===== src/rtl/mem_port_pkg.sv =====
// Shared types and constants for the mem_port memory access unit.
// Holds the FSM state encoding, default widths and the wait-counter width.
package mem_port_pkg;

  localparam int DEF_DATA_W      = 32;
  localparam int DEF_ADDR_W      = 9;
  localparam int DEF_DEPTH       = 512;
  localparam int DEF_WAIT_STATES = 0;
  localparam int CNT_W           = 4;

  typedef enum logic [1:0] {
    IDLE   = 2'd0,
    ACCESS = 2'd1,
    DONE   = 2'd2
  } state_e;

  // Wait-state count as loaded into the counter; values above 15 wrap.
  function automatic logic [CNT_W-1:0] wait_load(input int ws);
    return CNT_W'(ws);
  endfunction

endpackage


===== src/rtl/mem_port_if.sv =====
// CPU-bus and RAM-side signal bundle of mem_port.
// The slave modport is the memory unit; the master modport is the CPU/RAM side.
interface mem_port_if
  import mem_port_pkg::*;
#(
  parameter int DATA_W = DEF_DATA_W,
  parameter int ADDR_W = DEF_ADDR_W
);
  logic [DATA_W-1:0] bus_in;
  logic              mar_in;
  logic              mdr_in;
  logic              start;
  logic              mem_read;
  logic              busy;
  logic              done;
  logic              err;
  logic [DATA_W-1:0] mdr_out;
  logic [ADDR_W-1:0] ram_addr;
  logic [DATA_W-1:0] ram_wdata;
  logic [DATA_W-1:0] ram_rdata;
  logic              ram_en;
  logic              ram_we;

  modport slave (
    input  bus_in, mar_in, mdr_in, start, mem_read, ram_rdata,
    output busy, done, err, mdr_out, ram_addr, ram_wdata, ram_en, ram_we
  );

  modport master (
    output bus_in, mar_in, mdr_in, start, mem_read, ram_rdata,
    input  busy, done, err, mdr_out, ram_addr, ram_wdata, ram_en, ram_we
  );
endinterface


===== src/rtl/mem_port_fsm.sv =====
// Access sequencer for mem_port: state, wait counter, access-type flop and RAM strobes.
// Optional range checking is enabled by defining MEM_PORT_RANGE_CHECK_EN.
module mem_port_fsm
  import mem_port_pkg::*;
#(
  parameter int ADDR_W      = DEF_ADDR_W,
  parameter int DEPTH       = DEF_DEPTH,
  parameter int WAIT_STATES = DEF_WAIT_STATES
) (
  input  logic              clock,
  input  logic              reset,
  input  logic              clear_i,
  input  logic              start_i,
  input  logic              mem_read_i,
  input  logic [ADDR_W-1:0] addr_i,
  output logic              busy_o,
  output logic              done_o,
  output logic              err_o,
  output logic              ram_en_o,
  output logic              ram_we_o,
  output logic              mdr_cap_o,
  output logic              mdr_zero_o
);

  state_e           state_q, state_d;
  logic [CNT_W-1:0] cnt_q, cnt_d;
  logic             rd_q, rd_d;
  logic             err_q, err_d;
  logic             oor;

`ifdef MEM_PORT_RANGE_CHECK_EN
  assign oor = (32'(addr_i) >= 32'(DEPTH));
`else
  localparam int unused_depth = DEPTH;
  logic unused_addr;
  assign unused_addr = ^addr_i;
  assign oor         = 1'b0;
`endif

  always_comb begin
    state_d    = state_q;
    cnt_d      = cnt_q;
    rd_d       = rd_q;
    err_d      = 1'b0;
    ram_en_o   = 1'b0;
    ram_we_o   = 1'b0;
    mdr_cap_o  = 1'b0;
    mdr_zero_o = 1'b0;
    case (state_q)
      ACCESS: begin
        ram_en_o = 1'b1;
        if (cnt_q != '0) begin
          cnt_d = cnt_q - CNT_W'(1);
        end else begin
          state_d   = DONE;
          ram_we_o  = !rd_q;
          mdr_cap_o = rd_q;
        end
      end
      default: begin
        // IDLE and DONE both accept a new request; DONE chains straight into ACCESS.
        state_d = IDLE;
        if (start_i) begin
          rd_d = mem_read_i;
          if (oor) begin
            state_d    = DONE;
            err_d      = 1'b1;
            cnt_d      = '0;
            mdr_zero_o = mem_read_i;
          end else begin
            state_d = ACCESS;
            cnt_d   = wait_load(WAIT_STATES);
          end
        end
      end
    endcase
  end

  always_ff @(posedge clock or negedge reset) begin
    if (!reset) begin
      state_q <= IDLE;
      cnt_q   <= '0;
      rd_q    <= 1'b0;
      err_q   <= 1'b0;
    end else if (clear_i) begin
      state_q <= IDLE;
      cnt_q   <= '0;
      rd_q    <= 1'b0;
      err_q   <= 1'b0;
    end else begin
      state_q <= state_d;
      cnt_q   <= cnt_d;
      rd_q    <= rd_d;
      err_q   <= err_d;
    end
  end

  assign busy_o = (state_q == ACCESS);
  assign done_o = (state_q == DONE);
  assign err_o  = err_q;

endmodule


===== src/rtl/mem_port.sv =====
// Memory access unit: MAR/MDR registers and bus muxing around the access sequencer.
// Range checking against DEPTH is enabled by defining MEM_PORT_RANGE_CHECK_EN.
module mem_port
  import mem_port_pkg::*;
#(
  parameter int DATA_W      = DEF_DATA_W,
  parameter int ADDR_W      = DEF_ADDR_W,
  parameter int DEPTH       = DEF_DEPTH,
  parameter int WAIT_STATES = DEF_WAIT_STATES
) (
  input  logic      clock,
  input  logic      reset,
  input  logic      clear,
  mem_port_if.slave bus
);

  logic [ADDR_W-1:0] mar_q, mar_d;
  logic [DATA_W-1:0] mdr_q, mdr_d;
  logic              busy;
  logic              mdr_cap;
  logic              mdr_zero;

  // The range check sees the MAR value held before this edge's load.
  mem_port_fsm #(
    .ADDR_W      (ADDR_W),
    .DEPTH       (DEPTH),
    .WAIT_STATES (WAIT_STATES)
  ) u_fsm (
    .clock      (clock),
    .reset      (reset),
    .clear_i    (clear),
    .start_i    (bus.start),
    .mem_read_i (bus.mem_read),
    .addr_i     (mar_q),
    .busy_o     (busy),
    .done_o     (bus.done),
    .err_o      (bus.err),
    .ram_en_o   (bus.ram_en),
    .ram_we_o   (bus.ram_we),
    .mdr_cap_o  (mdr_cap),
    .mdr_zero_o (mdr_zero)
  );

  always_comb begin
    mar_d = mar_q;
    if (bus.mar_in && !busy) begin
      mar_d = bus.bus_in[ADDR_W-1:0];
    end
    mdr_d = mdr_q;
    if (mdr_zero) begin
      mdr_d = '0;
    end else if (mdr_cap) begin
      mdr_d = bus.ram_rdata;
    end else if (bus.mdr_in && !busy) begin
      mdr_d = bus.bus_in;
    end
  end

  always_ff @(posedge clock or negedge reset) begin
    if (!reset) begin
      mar_q <= '0;
      mdr_q <= '0;
    end else if (clear) begin
      mar_q <= '0;
      mdr_q <= '0;
    end else begin
      mar_q <= mar_d;
      mdr_q <= mdr_d;
    end
  end

  assign bus.busy      = busy;
  assign bus.mdr_out   = mdr_q;
  assign bus.ram_addr  = mar_q;
  assign bus.ram_wdata = mdr_q;

endmodule

===== src/flat_wrapper.sv =====
// flat-port wrapper written by rule: the top's interface ports become plain ports
module mem_port_flat import mem_port_pkg::*;
#(
  parameter int DATA_W      = DEF_DATA_W,
  parameter int ADDR_W      = DEF_ADDR_W,
  parameter int DEPTH       = DEF_DEPTH,
  parameter int WAIT_STATES = DEF_WAIT_STATES
)
  (clock, reset, clear, bus_bus_in, bus_mar_in, bus_mdr_in, bus_start, bus_mem_read, bus_ram_rdata, bus_busy, bus_done, bus_err, bus_mdr_out, bus_ram_addr, bus_ram_wdata, bus_ram_en, bus_ram_we);
  mem_port_if #(.DATA_W(DATA_W), .ADDR_W(ADDR_W)) bus_i ();
  input  logic clock;
  input  logic reset;
  input  logic clear;
  input wire logic [$bits(bus_i.bus_in)-1:0] bus_bus_in;
  input wire logic [$bits(bus_i.mar_in)-1:0] bus_mar_in;
  input wire logic [$bits(bus_i.mdr_in)-1:0] bus_mdr_in;
  input wire logic [$bits(bus_i.start)-1:0] bus_start;
  input wire logic [$bits(bus_i.mem_read)-1:0] bus_mem_read;
  input wire logic [$bits(bus_i.ram_rdata)-1:0] bus_ram_rdata;
  output wire logic [$bits(bus_i.busy)-1:0] bus_busy;
  output wire logic [$bits(bus_i.done)-1:0] bus_done;
  output wire logic [$bits(bus_i.err)-1:0] bus_err;
  output wire logic [$bits(bus_i.mdr_out)-1:0] bus_mdr_out;
  output wire logic [$bits(bus_i.ram_addr)-1:0] bus_ram_addr;
  output wire logic [$bits(bus_i.ram_wdata)-1:0] bus_ram_wdata;
  output wire logic [$bits(bus_i.ram_en)-1:0] bus_ram_en;
  output wire logic [$bits(bus_i.ram_we)-1:0] bus_ram_we;
  assign bus_i.bus_in = bus_bus_in;
  assign bus_i.mar_in = bus_mar_in;
  assign bus_i.mdr_in = bus_mdr_in;
  assign bus_i.start = bus_start;
  assign bus_i.mem_read = bus_mem_read;
  assign bus_i.ram_rdata = bus_ram_rdata;
  assign bus_busy = bus_i.busy;
  assign bus_done = bus_i.done;
  assign bus_err = bus_i.err;
  assign bus_mdr_out = bus_i.mdr_out;
  assign bus_ram_addr = bus_i.ram_addr;
  assign bus_ram_wdata = bus_i.ram_wdata;
  assign bus_ram_en = bus_i.ram_en;
  assign bus_ram_we = bus_i.ram_we;
  mem_port #(.DATA_W(DATA_W), .ADDR_W(ADDR_W), .DEPTH(DEPTH), .WAIT_STATES(WAIT_STATES)) u_core (.clock(clock), .reset(reset), .clear(clear), .bus(bus_i));
endmodule

===== config.mk =====
export PLATFORM = asap7
export DESIGN_NAME = mem_port_flat
export DESIGN_NICKNAME = d
export VERILOG_FILES = /design/src/rtl/mem_port_pkg.sv /design/src/rtl/mem_port_if.sv /design/src/rtl/mem_port_fsm.sv /design/src/rtl/mem_port.sv /design/src/flat_wrapper.sv
export SDC_FILE = /design/constraint.sdc
export NUM_CORES = 1
export LEC_CHECK = 0
export ABC_AREA = 1
export BUFFER_PORTS_ARGS = -buffer_cell BUFx2_ASAP7_75t_R
export CAP_MARGIN = 20
export CELL_PAD_IN_SITES_DETAIL_PLACEMENT = 0
export CELL_PAD_IN_SITES_GLOBAL_PLACEMENT = 1
export CORE_ASPECT_RATIO = 1.4
export CORE_UTILIZATION = 26
export CORNER = BC
export DETAILED_ROUTE_END_ITERATION = 16
export PLACE_DENSITY = 0.65
export SYNTH_ARGS = -nofsm -noshare
export SYNTH_HDL_FRONTEND = slang
export SYNTH_SLANG_ARGS = --single-unit

===== constraint.sdc =====
# times in ps, capacitances in fF
create_clock -name clock -period 282 [get_ports clock]
set_clock_uncertainty 10 [all_clocks]
set_input_delay 56.4 -clock clock [delete_from_list [all_inputs] [get_ports clock]]
set_output_delay 56.4 -clock clock [all_outputs]
set_load 5 [all_outputs]

===== asap7_excerpts/config.mk =====
# Some lines of asap7/config.mk
# The design's config.mk overrides what is set with ?=.
export DONT_USE_CELLS          = *x1p*_ASAP7* *xp*_ASAP7*
export DONT_USE_CELLS          += SDF* ICG*
export PLACE_DENSITY ?= 0.60
export MIN_ROUTING_LAYER       ?= M2
export MIN_CLK_ROUTING_LAYER   ?= M4
export MAX_ROUTING_LAYER       ?= M7

===== asap7_excerpts/tech.lef =====
# Some lines of asap7/lef/asap7_tech_1x_201209.lef
LAYER M1
  TYPE ROUTING ;
  DIRECTION VERTICAL ;
  PITCH 0.036 ;
  WIDTH 0.018 ;
END M1
LAYER M2
  TYPE ROUTING ;
  DIRECTION HORIZONTAL ;
  WIDTH 0.018 ;
  PITCH 0.045 0.036 ;
END M2
LAYER M3
  TYPE ROUTING ;
  DIRECTION VERTICAL ;
  PITCH 0.036 ;
  WIDTH 0.018 ;
END M3
LAYER M4
  TYPE ROUTING ;
  DIRECTION HORIZONTAL ;
  PITCH 0.048 ;
  WIDTH 0.024 ;
END M4
LAYER M5
  TYPE ROUTING ;
  DIRECTION VERTICAL ;
  PITCH 0.048 ;
  WIDTH 0.024 ;
END M5
LAYER M6
  TYPE ROUTING ;
  DIRECTION HORIZONTAL ;
  PITCH 0.064 ;
  WIDTH 0.032 ;
END M6
LAYER M7
  TYPE ROUTING ;
  DIRECTION VERTICAL ;
  PITCH 0.064 ;
  WIDTH 0.032 ;
  TYPE ROUTING ;
  DIRECTION VERTICAL ;
END M7
# Some lines of asap7/lef/asap7sc7p5t_28_R_1x_220121a.lef
SITE asap7sc7p5t
  CLASS CORE ;
  SIZE 0.054 BY 0.270 ;
END asap7sc7p5t

===== asap7_excerpts/setRC.tcl =====
# Some lines of asap7/setRC.tcl
# Resistance in kohm and capacitance in fF, per um of wire. Final timing uses extracted values instead.
set_layer_rc -layer M2 -resistance 4.62311E-02 -capacitance 1.84542E-01
set_layer_rc -layer M3 -resistance 3.63251E-02 -capacitance 1.53955E-01
set_layer_rc -layer M4 -resistance 2.03083E-02 -capacitance 1.89434E-01
set_layer_rc -layer M5 -resistance 1.93005E-02 -capacitance 1.71593E-01
set_layer_rc -layer M6 -resistance 1.18619E-02 -capacitance 1.76146E-01
set_layer_rc -layer M7 -resistance 1.25311E-02 -capacitance 1.47030E-01
set_wire_rc -signal -resistance 3.23151E-02 -capacitance 1.73323E-01
set_wire_rc -clock -resistance 5.13971E-02 -capacitance 1.44549E-01

===== asap7_excerpts/cells.lib =====
/* An excerpt, not the whole library; the values are those that the flow read. It holds, for a
   selection of cell families, the type with the most instances after synthesis (run 1). It also
   covers part of the worst setup path after layout (run 1). Delay tables are given for some arcs of
   that path, cut to the rows and columns near its slews and loads. Units and nominal conditions,
   the same in each file, are given once. Other cells, attributes and tables are omitted. */
/* asap7/lib/NLDM/asap7sc7p5t_AO_RVT_FF_nldm_211120.lib.gz */
library (asap7sc7p5t_AO_RVT_FF_nldm_211120) {
  delay_model : table_lookup;
  capacitive_load_unit (1,ff);
  leakage_power_unit : "1pW";
  time_unit : "1ps";
  voltage_unit : "1V";
  nom_temperature : 0;
  nom_voltage : 0.77;
  operating_conditions (PVT_0P77V_0C) {
    process : 1;
    temperature : 0;
    voltage : 0.77;
  }
  cell (AOI21x1_ASAP7_75t_R) {
    area : 0.11664;
    leakage_power () {
      value : 80.7926;
    }
    pin (Y) {
      direction : output;
      function : "(!A1 * !B) + (!A2 * !B)";
    }
    pin (A1) {
      direction : input;
      capacitance : 1.23979;
    }
    pin (A2) {
      direction : input;
      capacitance : 1.08977;
    }
    pin (B) {
      direction : input;
      capacitance : 1.24162;
    }
  }
}
/* asap7/lib/NLDM/asap7sc7p5t_INVBUF_RVT_FF_nldm_220122.lib.gz */
library (asap7sc7p5t_INVBUF_RVT_FF_nldm_211120) {
  lu_table_template (delay_template_7x7_x1) {
    variable_1 : input_net_transition;
    variable_2 : total_output_net_capacitance;
  }
  cell (BUFx2_ASAP7_75t_R) {
    area : 0.0729;
    pin (Y) {
      direction : output;
      function : "A";
      timing () {
        related_pin : "A";
        timing_sense : positive_unate;
        timing_type : combinational;
        cell_rise (delay_template_7x7_x1) {
          index_1 ("5, 10");
          index_2 ("1.44, 2.88, 5.76");
          values ( \
            "12.833, 15.1458, 19.2469", \
            "14.375, 16.6819, 20.7855" \
          );
        }
      }
    }
    pin (A) {
      direction : input;
      capacitance : 0.577042;
    }
  }
  cell (BUFx3_ASAP7_75t_R) {
    area : 0.08748;
    pin (Y) {
      direction : output;
      function : "A";
      timing () {
        related_pin : "A";
        timing_sense : positive_unate;
        timing_type : combinational;
        cell_rise (delay_template_7x7_x1) {
          index_1 ("5, 10, 20");
          index_2 ("11.52, 23.04");
          values ( \
            "21.4832, 31.7658", \
            "22.9715, 33.2555", \
            "25.6585, 35.9459" \
          );
        }
      }
    }
    pin (A) {
      direction : input;
      capacitance : 0.693513;
    }
  }
  cell (INVx1_ASAP7_75t_R) {
    area : 0.04374;
    leakage_power () {
      value : 32.6162;
    }
    pin (Y) {
      direction : output;
      function : "!A";
    }
    pin (A) {
      direction : input;
      capacitance : 0.683716;
    }
  }
}
/* asap7/lib/NLDM/asap7sc7p5t_SIMPLE_RVT_FF_nldm_211120.lib.gz */
library (asap7sc7p5t_SIMPLE_RVT_FF_nldm_250407) {
  lu_table_template (delay_template_7x7) {
    variable_1 : input_net_transition;
    variable_2 : total_output_net_capacitance;
  }
  cell (AND3x1_ASAP7_75t_R) {
    area : 0.08748;
    pin (Y) {
      direction : output;
      function : "(A * B * C)";
      timing () {
        related_pin : "A";
        timing_sense : positive_unate;
        timing_type : combinational;
        cell_rise (delay_template_7x7) {
          index_1 ("20, 40, 80, 160");
          index_2 ("0.72, 1.44, 2.88");
          values ( \
            "19.8466, 22.4517, 26.9087", \
            "23.2598, 25.891, 30.4629", \
            "28.0943, 30.7526, 35.2763", \
            "34.8629, 37.6854, 42.2992" \
          );
        }
      }
    }
    pin (A) {
      direction : input;
      capacitance : 0.653322;
    }
    pin (B) {
      direction : input;
      capacitance : 0.612447;
    }
    pin (C) {
      direction : input;
      capacitance : 0.645417;
    }
  }
  cell (NAND2x2_ASAP7_75t_R) {
    area : 0.1458;
    pin (Y) {
      direction : output;
      function : "(!A) + (!B)";
      timing () {
        related_pin : "B";
        timing_sense : negative_unate;
        timing_type : combinational;
        cell_fall (delay_template_7x7) {
          index_1 ("10, 20, 40");
          index_2 ("5.76, 11.52");
          values ( \
            "11.2237, 17.1119", \
            "13.9841, 20.1783", \
            "17.5801, 25.558" \
          );
        }
      }
    }
    pin (A) {
      direction : input;
      capacitance : 2.09909;
    }
    pin (B) {
      direction : input;
      capacitance : 2.22176;
    }
  }
  cell (NOR2x2_ASAP7_75t_R) {
    area : 0.1458;
    pin (Y) {
      direction : output;
      function : "(!A * !B)";
      timing () {
        related_pin : "A";
        timing_sense : negative_unate;
        timing_type : combinational;
        cell_rise (delay_template_7x7) {
          index_1 ("20, 40");
          index_2 ("2.88, 5.76");
          values ( \
            "11.9701, 16.1739", \
            "14.6001, 19.6314" \
          );
        }
      }
    }
    pin (A) {
      direction : input;
      capacitance : 2.10831;
    }
    pin (B) {
      direction : input;
      capacitance : 2.22658;
    }
  }
}
/* asap7/lib/NLDM/asap7sc7p5t_SEQ_RVT_FF_nldm_220123.lib */
library (asap7sc7p5t_SEQ_RVT_FF_nldm_220123) {
  lu_table_template (delay_template_7x7) {
    variable_1 : input_net_transition;
    variable_2 : total_output_net_capacitance;
  }
  cell (DFFASRHQNx1_ASAP7_75t_R) {
    area : 0.37908;
    leakage_power () {
      value : 190.671;
    }
    pin (QN) {
      direction : output;
      function : "IQN";
      timing () {
        related_pin : "CLK";
        timing_sense : non_unate;
        timing_type : rising_edge;
        cell_rise (delay_template_7x7) {
          index_1 ("10, 20, 40, 80");
          index_2 ("2.88, 5.76");
          values ( \
            "47.8334, 57.5094", \
            "50.5411, 60.2201", \
            "54.4694, 64.1477", \
            "59.6159, 69.2883" \
          );
        }
      }
    }
    pin (CLK) {
      direction : input;
      capacitance : 0.503152;
    }
    pin (D) {
      direction : input;
      capacitance : 0.623429;
    }
    pin (RESETN) {
      direction : input;
      capacitance : 0.802909;
    }
    pin (SETN) {
      direction : input;
      capacitance : 1.16446;
    }
    ff (IQN,IQNN) {
      clear : "!SETN";
      clocked_on : "CLK";
      next_state : "!D";
      preset : "!RESETN";
    }
  }
}

# Yosys cells after proc, flatten, opt, wreduce, memory -nomap -nowiden

Cells that the tools add are included.

Register bits: 48
Input bits: 71
Output and inout port bits: 78
Logic and storage cells: 43

Add/subtract/negate cells: 1
Eq/ne operators: 5
Muxes and demuxes: 21
Reduce and logical (&&, ||, !) cells: 11

Operator list:

| operator            | number |
|---|---|
| $mux 32             | 3 |
| $mux 9              | 2 |
| $mux 4              | 4 |
| $mux 1              | 9 |
| $mux 2              | 3 |
| $ne 3x3->1 const B  | 2 |
| $reduce_bool 3->1   | 2 |
| $reduce_and 2->1    | 2 |
| $reduce_bool 2->1   | 2 |
| $reduce_bool 4->1   | 1 |
| $sub 4x1->4 const B | 1 |
| $eq 2x1->1 const B  | 1 |
| $eq 2x2->1 const B  | 1 |
| $logic_and 1x1->1   | 2 |
| $logic_not 1->1     | 2 |
| $ne 2x2->1 const B  | 1 |

# Depth between registers and ports, before layout

Gate-level depths: netlist (run 1).

Word-level depth: 6
Gate-level depth with buffers: 8
Depth with buffers taken out: 6

# Modules after synthesis

Synthesis (run 1) repeated with hierarchy kept, for this count alone.

Cells, all modules: 416
Area, all modules: 51.817 µm²

By module, submodules not included:

| module       | times used | cells each | area each (µm²) | sequential area each (µm²) |
|---|---|---|---|---|
| mem_port     | 1          | 357        | 44.207          | 15.542 |
| mem_port_fsm | 1          | 59         | 7.611           | 2.654 |

# Least setup slack after synthesis (run 1)

No wires, ideal clock.

Path kind: register to output
From: register u_core.u_fsm.cnt_q[0]
To: output bus_ram_we
Arrival: 159.9 ps
Data required time: 215.6 ps
Path slack: 55.7 ps
Stages on the path, launching flop included: 5
Path buffers: 1
Cell sequence: DFFASRHQNx1 > NAND2x2 > NOR2x2 > BUFx2 > AND3x1

Cells in the longest elaborated chain, start to end: 3

RTL lines:

| item                   | line               | RTL |
|---|---|---|
| start, declared        | mem_port_fsm.sv:26 | `logic [CNT_W-1:0] cnt_q, cnt_d;` |
| start signal, assigned | mem_port_fsm.sv:92 | `cnt_q <= cnt_d;` |
| $reduce_bool 4->1      | mem_port_fsm.sv:52 | `if (cnt_q != '0) begin` |
| $mux 1                 | mem_port_fsm.sv:52 |  |
| $mux 1                 | mem_port_fsm.sv:49 | `case (state_q)` |
| end, declared          | flat_wrapper.sv:27 | `output wire logic [$bits(bus_i.ram_we)-1:0] bus_ram_we;` |

Every way passes these cells.

# Worst setup path after layout (run 1)

From: register u_core.u_fsm.cnt_q[1]
To: output bus_ram_we

Same word-level chain as after synthesis.

# Cells and area after synthesis (run 1), for the excerpt's cell types

Cells by type:

| cell                          | number | total area (µm²) |
|---|---|---|
| INVx1                         | 109    | 4.768 |
| DFFASRHQNx1                   | 48     | 18.196 |
| AOI21x1                       | 44     | 5.132 |
| BUFx2                         | 44     | 3.208 |
| NOR2x2                        | 29     | 4.228 |
| NAND2x2                       | 3      | 0.437 |
| AND3x1                        | 2      | 0.175 |
| types not in the excerpt (17) | 149    | 17.525 |
| all cells                     | 428    | 53.669 |

# Worst setup path after layout (run 1), arc by arc

With extracted wires. A load is pins plus wire; the timer also models wire resistance, so a delay can differ from the table's value at that load.

Path kind: register to output
Clock arrival at the launching flip-flop: 43.8 ps

Arc by arc:

| cell        | timing arc | edge in and out | input wire delay (ps) | input slew (ps) | fanout | output load (fF) | arc delay (ps) | output arrival (ps) |
|---|---|---|---|---|---|---|---|---|
| DFFASRHQNx1 | CLK to QN  | rise to rise    | 0.0                   | 21.1            | 3      | 4.04             | 54.5           | 98.3 |
| NAND2x2     | B to Y     | rise to fall    | 0.3                   | 35.1            | 4      | 6.11             | 16.9           | 115.5 |
| NOR2x2      | A to Y     | fall to rise    | 0.8                   | 23.5            | 3      | 3.56             | 13.4           | 129.7 |
| BUFx3       | A to Y     | rise to rise    | 0.2                   | 18.1            | 17     | 22.42            | 32.5           | 162.3 |
| AND3x1      | A to Y     | rise to rise    | 4.4                   | 53.2            | 1      | 0.71             | 24.8           | 191.6 |
| BUFx2       | A to Y     | rise to rise    | 0.1                   | 9.7             | 1      | 5.16             | 19.6           | 211.2 |

Arrival: 211.7 ps
Data required time: 215.6 ps
Path slack: 3.9 ps

==> results.cfg, run 1 <==
[clock_network]
cts_num_sinks = 48
cts.root.buffer_cell = BUFx4
cts-buffers-inserted = 5
max-clock-path-buffers = 2
cts_max_level = 2
clkLatencyLatePin_ps = 44
tritoncts = built
cts.clk_slew.worst_paths_ps = 21
cts-hold-fix-buffers = 0

[timing]
period_minus_slack_ps = 278
timing.max_slew.rel_slack = 0.483
final_count_of_negative_setup_slack_endpoints = 0
max_freq_ghz = 3.60
final.setup.tns_ps = 0
layout_setup_ws_ps = 3.90
worst-slew-pin-transition_ps = 165
report.final.slew_viol_count = 0
final.period_utilization = 0.986
unrepaired_setup_endpoints_after_global_routing = false
finalHoldViolCount = 0

[synth]
synthesis.instances = 428
synth_cell_types = 24
netlist.area_leader.share = 0.339
synth_adder_area_share = 0
synth_comb_area_leader = simple AND/OR/NAND/NOR gates
synth_area_um2 = 53.7
synthXorXnorAreaFrac = 0.00299
yosysSeqAreaShare = 0.339
post-synth-top-area-cell = DFFASRHQNx1
yosysWarningCount = 1
synth_simple_gate_area_share = 0.277
synth.ff_latch_count = 48
syn_area_per_cell_um2 = 0.125
area_fraction_in_compound_gates_after_synthesis = 0.194
post_synth_main_area_contributors = DFFASRHQNx1 (34%), NAND3x1 (9.9%), AOI21x1 (9.6%)

[global_routing]
grt_overflow_total = 0
grt_max_degree = 49
grt_pass1_wl_um = 1970
grtUsageTotal = 0.0580
number_of_global_route_vias_before_repair = 4042

[routing]
vias = 3820
drt.antenna.violating_nets = 0
post_drt_via_cell_ratio = 5.37
drt_wl_total_um = 1240
first_iter_violations = 69
wire_per_inst_um = 1.74
detail_route.first_pass.iterations = 4
drc_errors = 0

[die]
floorplan.io_pins = 149
die_footprint_um2 = 269
fp.dieW_um = 14.1
floorplan.rows = 62
core_region_area_um2 = 202
dieHeight_um = 19.0
start_util = 0.265

[worst_setup_path]
worst_r2r_startpoint = u_core.u_fsm.state_q[0]$_DFFE_PN0P_
crit_path_max_incr_delay_ps = 55
worstPathArrival_ps = 212
worstRegToRegCells = 6
path_max_fanout = 17
endpoint = bus_ram_we
timing.critical_path.from_type = flip-flop
critical_path_class = flip-flop to primary output
path_depth = 5
top_cell_family_by_delay_on_the_critical_path = simple AND/OR/NAND/NOR gates
timing.critical_path.cells = NAND2x2 > NOR2x2 > BUFx3 > AND3x1 > BUFx2
worstSetupEndpointType = primary output
worst_ep_required_time_ps = 216
worstSetupStartpoint = u_core.u_fsm.cnt_q[1]$_DFFE_PN0P_
path_buf_inv = 2
r2r_setup_slack_ps = 62
timing.rr.end = u_core.bus.mdr_out[11]$_DFFE_PN0P_
slowest_stage = DFFASRHQNx1

[pwr]
vdd_drop_max_uv = 2670
power.share.combinational = 0.415
clockPowerShare = 0.264
power.density_cell_area_nw_per_um2 = 9200
power.static_leakage_nw = 30.2
internal-power_w = 0.000350
power_share_of_the_sequential_group = 0.321
switching_share = 0.434
net-switching-power_w = 0.000269

[place]
dp.final_hpwl_um = 999
placed_cells_incl_taps = 702
detailedPlace.worstSlack_ps = 46.3
place.gp.congestion = 0.519
numPortBuffers = 147

[final_layout]
insertedDiodeCount = 0
flow.area_growth_from_synthesis_pct = 25.2
finalNetCount = 657
final_cell_count_no_fill = 711
final_layout_size_suffix_gt1_frac = 0.351

[min_path]
worst_hold_path_type = primary input to flip-flop
worst_hold_startpoint = bus_mem_read

[run_status]
outcome = finished, final reports clean

[flow_run]
maxCapViolations = 0
through the flow:
step / hold WS (ps) / cell area, um2 / total power, W / utilization
final: 11.8 / 67.2 / 0.000619 / 0.332
after global routing: 9.46 / 67.2 / 0.000641 / 0.332
after CTS: 10.5 / 67.2 / 0.000624 / 0.332
after detailed placement: 30.8 / 66.2 / 0.000463 / 0.327
after global placement: 28.8 / 66.2 / 0.000461 / 0.327
after floorplan: 27.3 / 55.7 / 0.000401 / -
logic make-up (layout without fill, tap and decap cells):
| kind of cell | Yosys count | in the layout |
|---|---|---|
| buf+inv | 166 | 278 |
| simple gates | 120 | 120 |
| compound gates | 91 | 91 |
| flops | 48 | 48 |
| other cells | 2 | 49 |
| xor+xnor | 1 | 1 |
cells in the final DEF, fill, tap and decap left out, drive strengths merged:
master,netlist,routed
OAI21,36,36
INV,112,113
DFFASRHQN,48,48
AOI22,1,1
AOI21,44,44
AND2,2,2
AO21,9,9
NAND2,10,10
NOR3,1,1
TIEHI,1,48
NAND3,33,33
BUF,54,165
TIELO,1,1
OR2,2,2
AO22,1,1
NOR2,70,70
XNOR2,1,1
AND3,2,2
power groups by stage:
stage                     clock network, W  registers, W  logic [W]
final                             0.000164      0.000198   0.000257
after global placement                   0      0.000204   0.000258
after floorplan                          0      0.000203   0.000198
after CTS                         0.000165      0.000198   0.000260
after global routing              0.000172      0.000199   0.000270
after detailed placement                 0      0.000204   0.000259
metal layers:
| metal | vias up | routed length, um | global-route usage |
|---|---|---|---|
| M1 | 1511 | - | - |
| M5 | 2 | 98 | 0.0304 |
| M6 | 0 | 0 | 0 |
| M7 | - | 0 | 0 |
| M4 | 94 | 93 | 0.0183 |
| M3 | 194 | 642 | 0.123 |
| M2 | 2019 | 405 | 0.111 |
area by class of cell:
class                           instances  area [um2]
Inverter                              112        4.94
Tap cell                              124        3.62
Multi-Input combinational cell        212        25.4
Clock inverter                          1      0.0729
Tie cell                               49        2.14
Sequential cell                        48        18.2
Timing Repair Buffer                  158        12.0
Clock buffer                            7       0.860
Fill cell                            1043         135
registers in the layout, summed over array words and instances (netlist names):
| name | cells |
|---|---|
| u_core.u_fsm.state_q | 2 |
| u_core.u_fsm.cnt_q | 4 |
| u_core.u_fsm.rd_q | 1 |
| u_core.bus.ram_addr | 9 |
| u_core.bus.mdr_out | 32 |
cells in the mapped netlist (all sizes together):
master,instances
AND2,2
AND3,2
AO21,9
AO22,1
AOI21,44
AOI22,1
BUF,54
DFFASRHQN,48
INV,112
NAND2,10
NAND3,33
NOR2,70
NOR3,1
OAI21,36
OR2,2
TIEHI,1
TIELO,1
XNOR2,1
worst min-delay path by stage:
stage | slack (ps) | cells after the start | to
floorplan | 27 | 1 | u_core.u_fsm.cnt_q[3]$_DFFE_PN0P_
global placement | 29 | 1 | u_core.u_fsm.cnt_q[3]$_DFFE_PN0P_
detailed placement | 31 | 1 | u_core.u_fsm.cnt_q[3]$_DFFE_PN0P_
CTS | 11 | 2 | u_core.u_fsm.rd_q$_DFFE_PN0P_
global route | 9 | 2 | u_core.u_fsm.rd_q$_DFFE_PN0P_
finish | 12 | 2 | u_core.u_fsm.rd_q$_DFFE_PN0P_
worst register-to-register path, stage by stage (launching register included):
cell and delay (ps):
DFFASRHQNx1 53, INVx1 20, NAND2x2 17, AOI21x1 44, BUFx3 41, NAND3x1 15
OAI21x1 8
timing repair:
action / in CTS / in global routing
setup endpoints to repair: 1 / 0
resized for setup: 0 / 0
setup buffers: 1 / 0
Power figures use the tool's default switching activity.
==> run 2, diff against run 1 <==
clock period = 320 ps   (was 282 ps; I/O delays follow)
==> run 2 against run 1 <==
Effect of this change:
- final area is 0.22% lower
- global-route usage shrank 0.11 points
- final cell count unchanged
- worst setup slack better by 26 ps
- count of clock-buffer cells in the layout down 1
==> results.cfg, run 2 (synthesis gave the netlist of run 1 again) <==
[worst_setup_path]
worst_ep_required_time_ps = 246
worstPathArrival_ps = 216
timing.critical_path.from_type = flip-flop
critical_path_class = flip-flop to primary output
path_max_fanout = 34
worstSetupEndpointType = primary output

[clock_network]
max-clock-path-buffers = 2
cts.clk_slew.worst_paths_ps = 25
cts_setup_buffers = 0
postCtsResizedCells = 0
cts.root.buffer_cell = BUFx4
cts_num_sinks = 48
tritoncts = built
cts-hold-fix-buffers = 0
cts-buffers-inserted = 5
clkLatencyLatePin_ps = 44
cts_max_level = 2

[global_routing]
grt_pass1_wl_um = 1930
grtUsageTotal = 0.0569
grt_max_degree = 49
grt_overflow_total = 0
number_of_global_route_vias_before_repair = 4050

[final_layout]
final.fill_count = 1061
insertedDiodeCount = 0
finalNetCount = 657
final_layout_size_suffix_gt1_frac = 0.351
mostFrequentLayoutCells = BUFx2 (147), INVx1 (109), DFFASRHQNx1 (48), TIEHIx1 (48), AOI21x1 (44)
flow.area_growth_from_synthesis_pct = 24.9
mostFrequentLayoutCell = BUFx2
max_reg_flops = 32
final_util = 0.331

[timing]
finalHoldViolCount = 0
timing.max_slew.rel_slack = 0.494
report.final.slew_viol_count = 0
worst-slew-pin-transition_ps = 162
max_freq_ghz = 3.44
unrepaired_setup_endpoints_after_global_routing = false
period_minus_slack_ps = 290
final.period_utilization = 0.908
final.setup.tns_ps = 0
final_count_of_negative_setup_slack_endpoints = 0

[pwr]
power.density_cell_area_nw_per_um2 = 8050
vdd_drop_max_uv = 2850
power.static_leakage_nw = 30.1

[routing]
drt.antenna.violating_nets = 0
vias = 3728
m4_length_um = 98
first_iter_violations = 42
detail_route.first_pass.iterations = 4
routedLengthm2_um = 385
top_sig_layer = M5
wire_per_inst_um = 1.70
drt_wl_total_um = 1210
post_drt_via_cell_ratio = 5.24
drc_errors = 0
wl_m3_um = 630

[die]
floorplan.rows = 62
start_util = 0.265
floorplan.io_pins = 149
dieHeight_um = 19.0
core_region_area_um2 = 202
fp.dieW_um = 14.1
die_footprint_um2 = 269

[place]
dp.final_hpwl_um = 971
place.gp.congestion = 0.516
numPortBuffers = 147

[min_path]
worst_hold_path_type = primary input to flip-flop

[run_status]
outcome = finished, final reports clean

[flow_run]
maxCapViolations = 0
[run 2: cell count changes in the layout (fill, tap and decap cells not counted)]
cell	before	now
BUFx6f	5	3
BUFx12	0	1
BUFx8	2	0
BUFx3	6	8
INVx4	0	1
[run 2: layout make-up]
| cell class | instances | area, um2 | area share |
|---|---|---|---|
| Clock inverter | 2 | 0.160 | 0.00239 |
| Inverter | 112 | 4.94 | 0.0737 |
| Sequential cell | 48 | 18.2 | 0.271 |
| Tie cell | 49 | 2.14 | 0.0320 |
| Tap cell | 124 | 3.62 | 0.0539 |
| Multi-Input combinational cell | 212 | 25.4 | 0.379 |
| Timing Repair Buffer | 158 | 11.9 | 0.177 |
| Clock buffer | 6 | 0.744 | 0.0111 |
[run 2: power breakdown]
| part | switching [W] | total, W | leakage, nW | internal (W) |
|---|---|---|---|---|
| combinational | 0.000152 | 0.000224 | 24.3 | 0.0000723 |
| clock | 0.0000787 | 0.000141 | 0.723 | 0.0000624 |
| sequential | 0.00000738 | 0.000175 | 5.08 | 0.000167 |
[run 2: worst paths after layout]
kind	from	endpoint	slack [ps]	cells past startpoint
worst max register to register	u_core.u_fsm.cnt_q[0]$_DFFE_PN0P_	u_core.bus.mdr_out[25]$_DFFE_PN0P_	86	7
worst min register to register	u_core.u_fsm.cnt_q[3]$_DFFE_PN0P_	u_core.u_fsm.cnt_q[3]$_DFFE_PN0P_	29	1
max in group asynchronous	reset	u_core.bus.mdr_out[26]$_DFFE_PN0P_	230	1
worst min-delay path	bus_bus_in[5]	u_core.bus.ram_addr[5]$_DFFE_PN0P_	20	3
min in group asynchronous	reset	u_core.u_fsm.cnt_q[1]$_DFFE_PN0P_	39	1
worst max-delay path	u_core.u_fsm.cnt_q[0]$_DFFE_PN0P_	bus_ram_we	30	5
[run 2: per-stage QoR]
stage	instance area (um2)	setup slack [ps]	power, W	std cells	hold WS [ps]
2_1_floorplan	55.7	86.1	0.000353	475	27.3
3_3_place_gp	66.1	79.5	0.000405	703	28.7
3_5_place_dp	66.1	77.3	0.000406	703	29.8
4_1_cts	67.1	25.8	0.000547	711	18.1
5_1_grt	67.1	21.1	0.000561	711	17.7
6_report	67.1	29.6	0.000540	711	19.9
[run 2: worst max-delay path, stage by stage (launching register included)]
cell         delay (ps)
DFFASRHQNx1          60
NAND2x2              25
NOR2x2               16
BUFx6f               29
AND3x1               19
BUFx2                19
[run 2: metal layers]
metal,vias up,track usage
M6,0,0
M2,1934,0.104
M7,-,0
M3,192,0.124
M4,91,0.0189
M5,0,0.0301
M1,1511,-
==> run 3, diff against run 2 <==
PLACE_DENSITY = 0.68   (was 0.65)
==> run 3 against run 2 <==
Effect of this change:
- maximum frequency up 0.39%
- clock power down 9%
- die area unchanged
- combinational power about the same
- non-clock buffer count unchanged
- largest power group unchanged
==> results.cfg, run 3 (synthesis gave the netlist of run 1 again) <==
[routing]
wire_per_inst_um = 1.77
drt.antenna.violating_nets = 0
post_drt_via_cell_ratio = 5.44
detail_route.first_pass.iterations = 2
drt_wl_total_um = 1260
first_iter_violations = 53
drc_errors = 0
vias = 3866

[global_routing]
grt_pass1_wl_um = 1980
globalRoutem4Util = 0.0183
grtUsageTotal = 0.0588
grt_max_degree = 49
grt.m2_usage = 0.105
number_of_global_route_vias_before_repair = 4120
grt_busiest_layer = M3
grt_overflow_total = 0
grt_util_m3 = 0.132

[final_layout]
final_layout_size_suffix_gt1_frac = 0.351
finalNetCount = 657
max_reg_flops = 32
final_util = 0.331
mostFrequentLayoutCell = BUFx2
insertedDiodeCount = 0
final_cell_count_no_fill = 711
flow.area_growth_from_synthesis_pct = 24.7
seq_area_um2 = 18.2
final.fill_count = 1054
mostFrequentLayoutCells = BUFx2 (147), INVx1 (109), DFFASRHQNx1 (48), TIEHIx1 (48), AOI21x1 (44)
multi_input_comb_area_um2 = 25.4

[min_path]
worst_hold_path_type = primary input to flip-flop

[timing]
worst-slew-pin-transition_ps = 186
final.setup.tns_ps = 0
timing.max_slew.rel_slack = 0.420
final_count_of_negative_setup_slack_endpoints = 0
final.period_utilization = 0.904
period_minus_slack_ps = 289
report.final.slew_viol_count = 0
finalHoldViolCount = 0
unrepaired_setup_endpoints_after_global_routing = false
worst_hold_slack_ps = 18.7
max_freq_ghz = 3.46

[die]
floorplan.rows = 62
start_util = 0.265
fp.dieW_um = 14.1
core_region_area_um2 = 202
die_footprint_um2 = 269
dieHeight_um = 19.0
floorplan.io_pins = 149

[worst_setup_path]
critical_path_class = flip-flop to primary output
path_max_fanout = 34
worstSetupEndpointType = primary output
worstPathArrival_ps = 215
timing.critical_path.from_type = flip-flop
worst_ep_required_time_ps = 246

[place]
placed_cells_incl_taps = 703
numPortBuffers = 147
dp.final_hpwl_um = 1010
place.gp.congestion = 0.527

[clock_network]
cts-buffers-inserted = 5
cts_setup_buffers = 0
cts.clk_slew.worst_paths_ps = 22
clkLatencyLatePin_ps = 44
max-clock-path-buffers = 2
postCtsResizedCells = 0
cts-hold-fix-buffers = 0
tritoncts = built
cts_num_sinks = 48
cts_max_level = 2
cts.root.buffer_cell = BUFx4

[pwr]
vdd_drop_max_uv = 2120
power.density_cell_area_nw_per_um2 = 7910
power.static_leakage_nw = 29.9

[flow_run]
maxCapViolations = 0

[run_status]
outcome = finished, final reports clean
run 3: cell type report:
cell class              instances  area share
multi-input cells             212       0.379
flip-flops and latches         48       0.272
repair buffers                158       0.177
inverters                     112      0.0738
well taps                     124      0.0540
tie cells                      49      0.0320
clock buffers                   5     0.00762
clock inverters                 3     0.00414
run 3: worst max-delay path, stage by stage (launching register included):
cell,delay [ps]
DFFASRHQNx1,61
NAND2x2,25
NOR2x2,16
BUFx6f,28
AND3x1,19
BUFx2,19
run 3: final timing paths:
check                                                   from                            endpoint  slack [ps]  cells past startpoint
hold reg to reg            u_core.u_fsm.cnt_q[3]$_DFFE_PN0P_   u_core.u_fsm.cnt_q[3]$_DFFE_PN0P_          29                      1
max in group asynchronous                              reset  u_core.bus.mdr_out[23]$_DFFE_PN0P_         223                      1
setup / recovery           u_core.u_fsm.cnt_q[0]$_DFFE_PN0P_                          bus_ram_we          31                      5
hold / removal                                  bus_mem_read       u_core.u_fsm.rd_q$_DFFE_PN0P_          19                      2
min in group asynchronous                              reset       u_core.u_fsm.rd_q$_DFFE_PN0P_          33                      1
setup reg to reg           u_core.u_fsm.cnt_q[0]$_DFFE_PN0P_  u_core.bus.mdr_out[18]$_DFFE_PN0P_          79                      6
run 3: metal layers:
metal | vias up | wire length [um]
M5 | 0 | 98
M4 | 94 | 90
M2 | 2062 | 395
M3 | 199 | 672
M6 | 0 | 0
M1 | 1511 | -
M7 | - | 0
run 3: per-stage QoR:
step / power (W) / instance area [um2] / setup slack (ps)
finish: 0.000529 / 66.9 / 30.7
global route: 0.000552 / 66.9 / 20.9
CTS: 0.000536 / 66.9 / 24.2
detailed placement: 0.000408 / 66.1 / 76.2
global placement: 0.000407 / 66.1 / 77.9
floorplan: 0.000353 / 55.7 / 86.1
run 3: where the power goes:
group / switching (W) / total, W / internal [W]
Sequential: 0.00000734 / 0.000175 / 0.000167
Clock: 0.0000842 / 0.000129 / 0.0000446
Combinational: 0.000153 / 0.000226 / 0.0000726
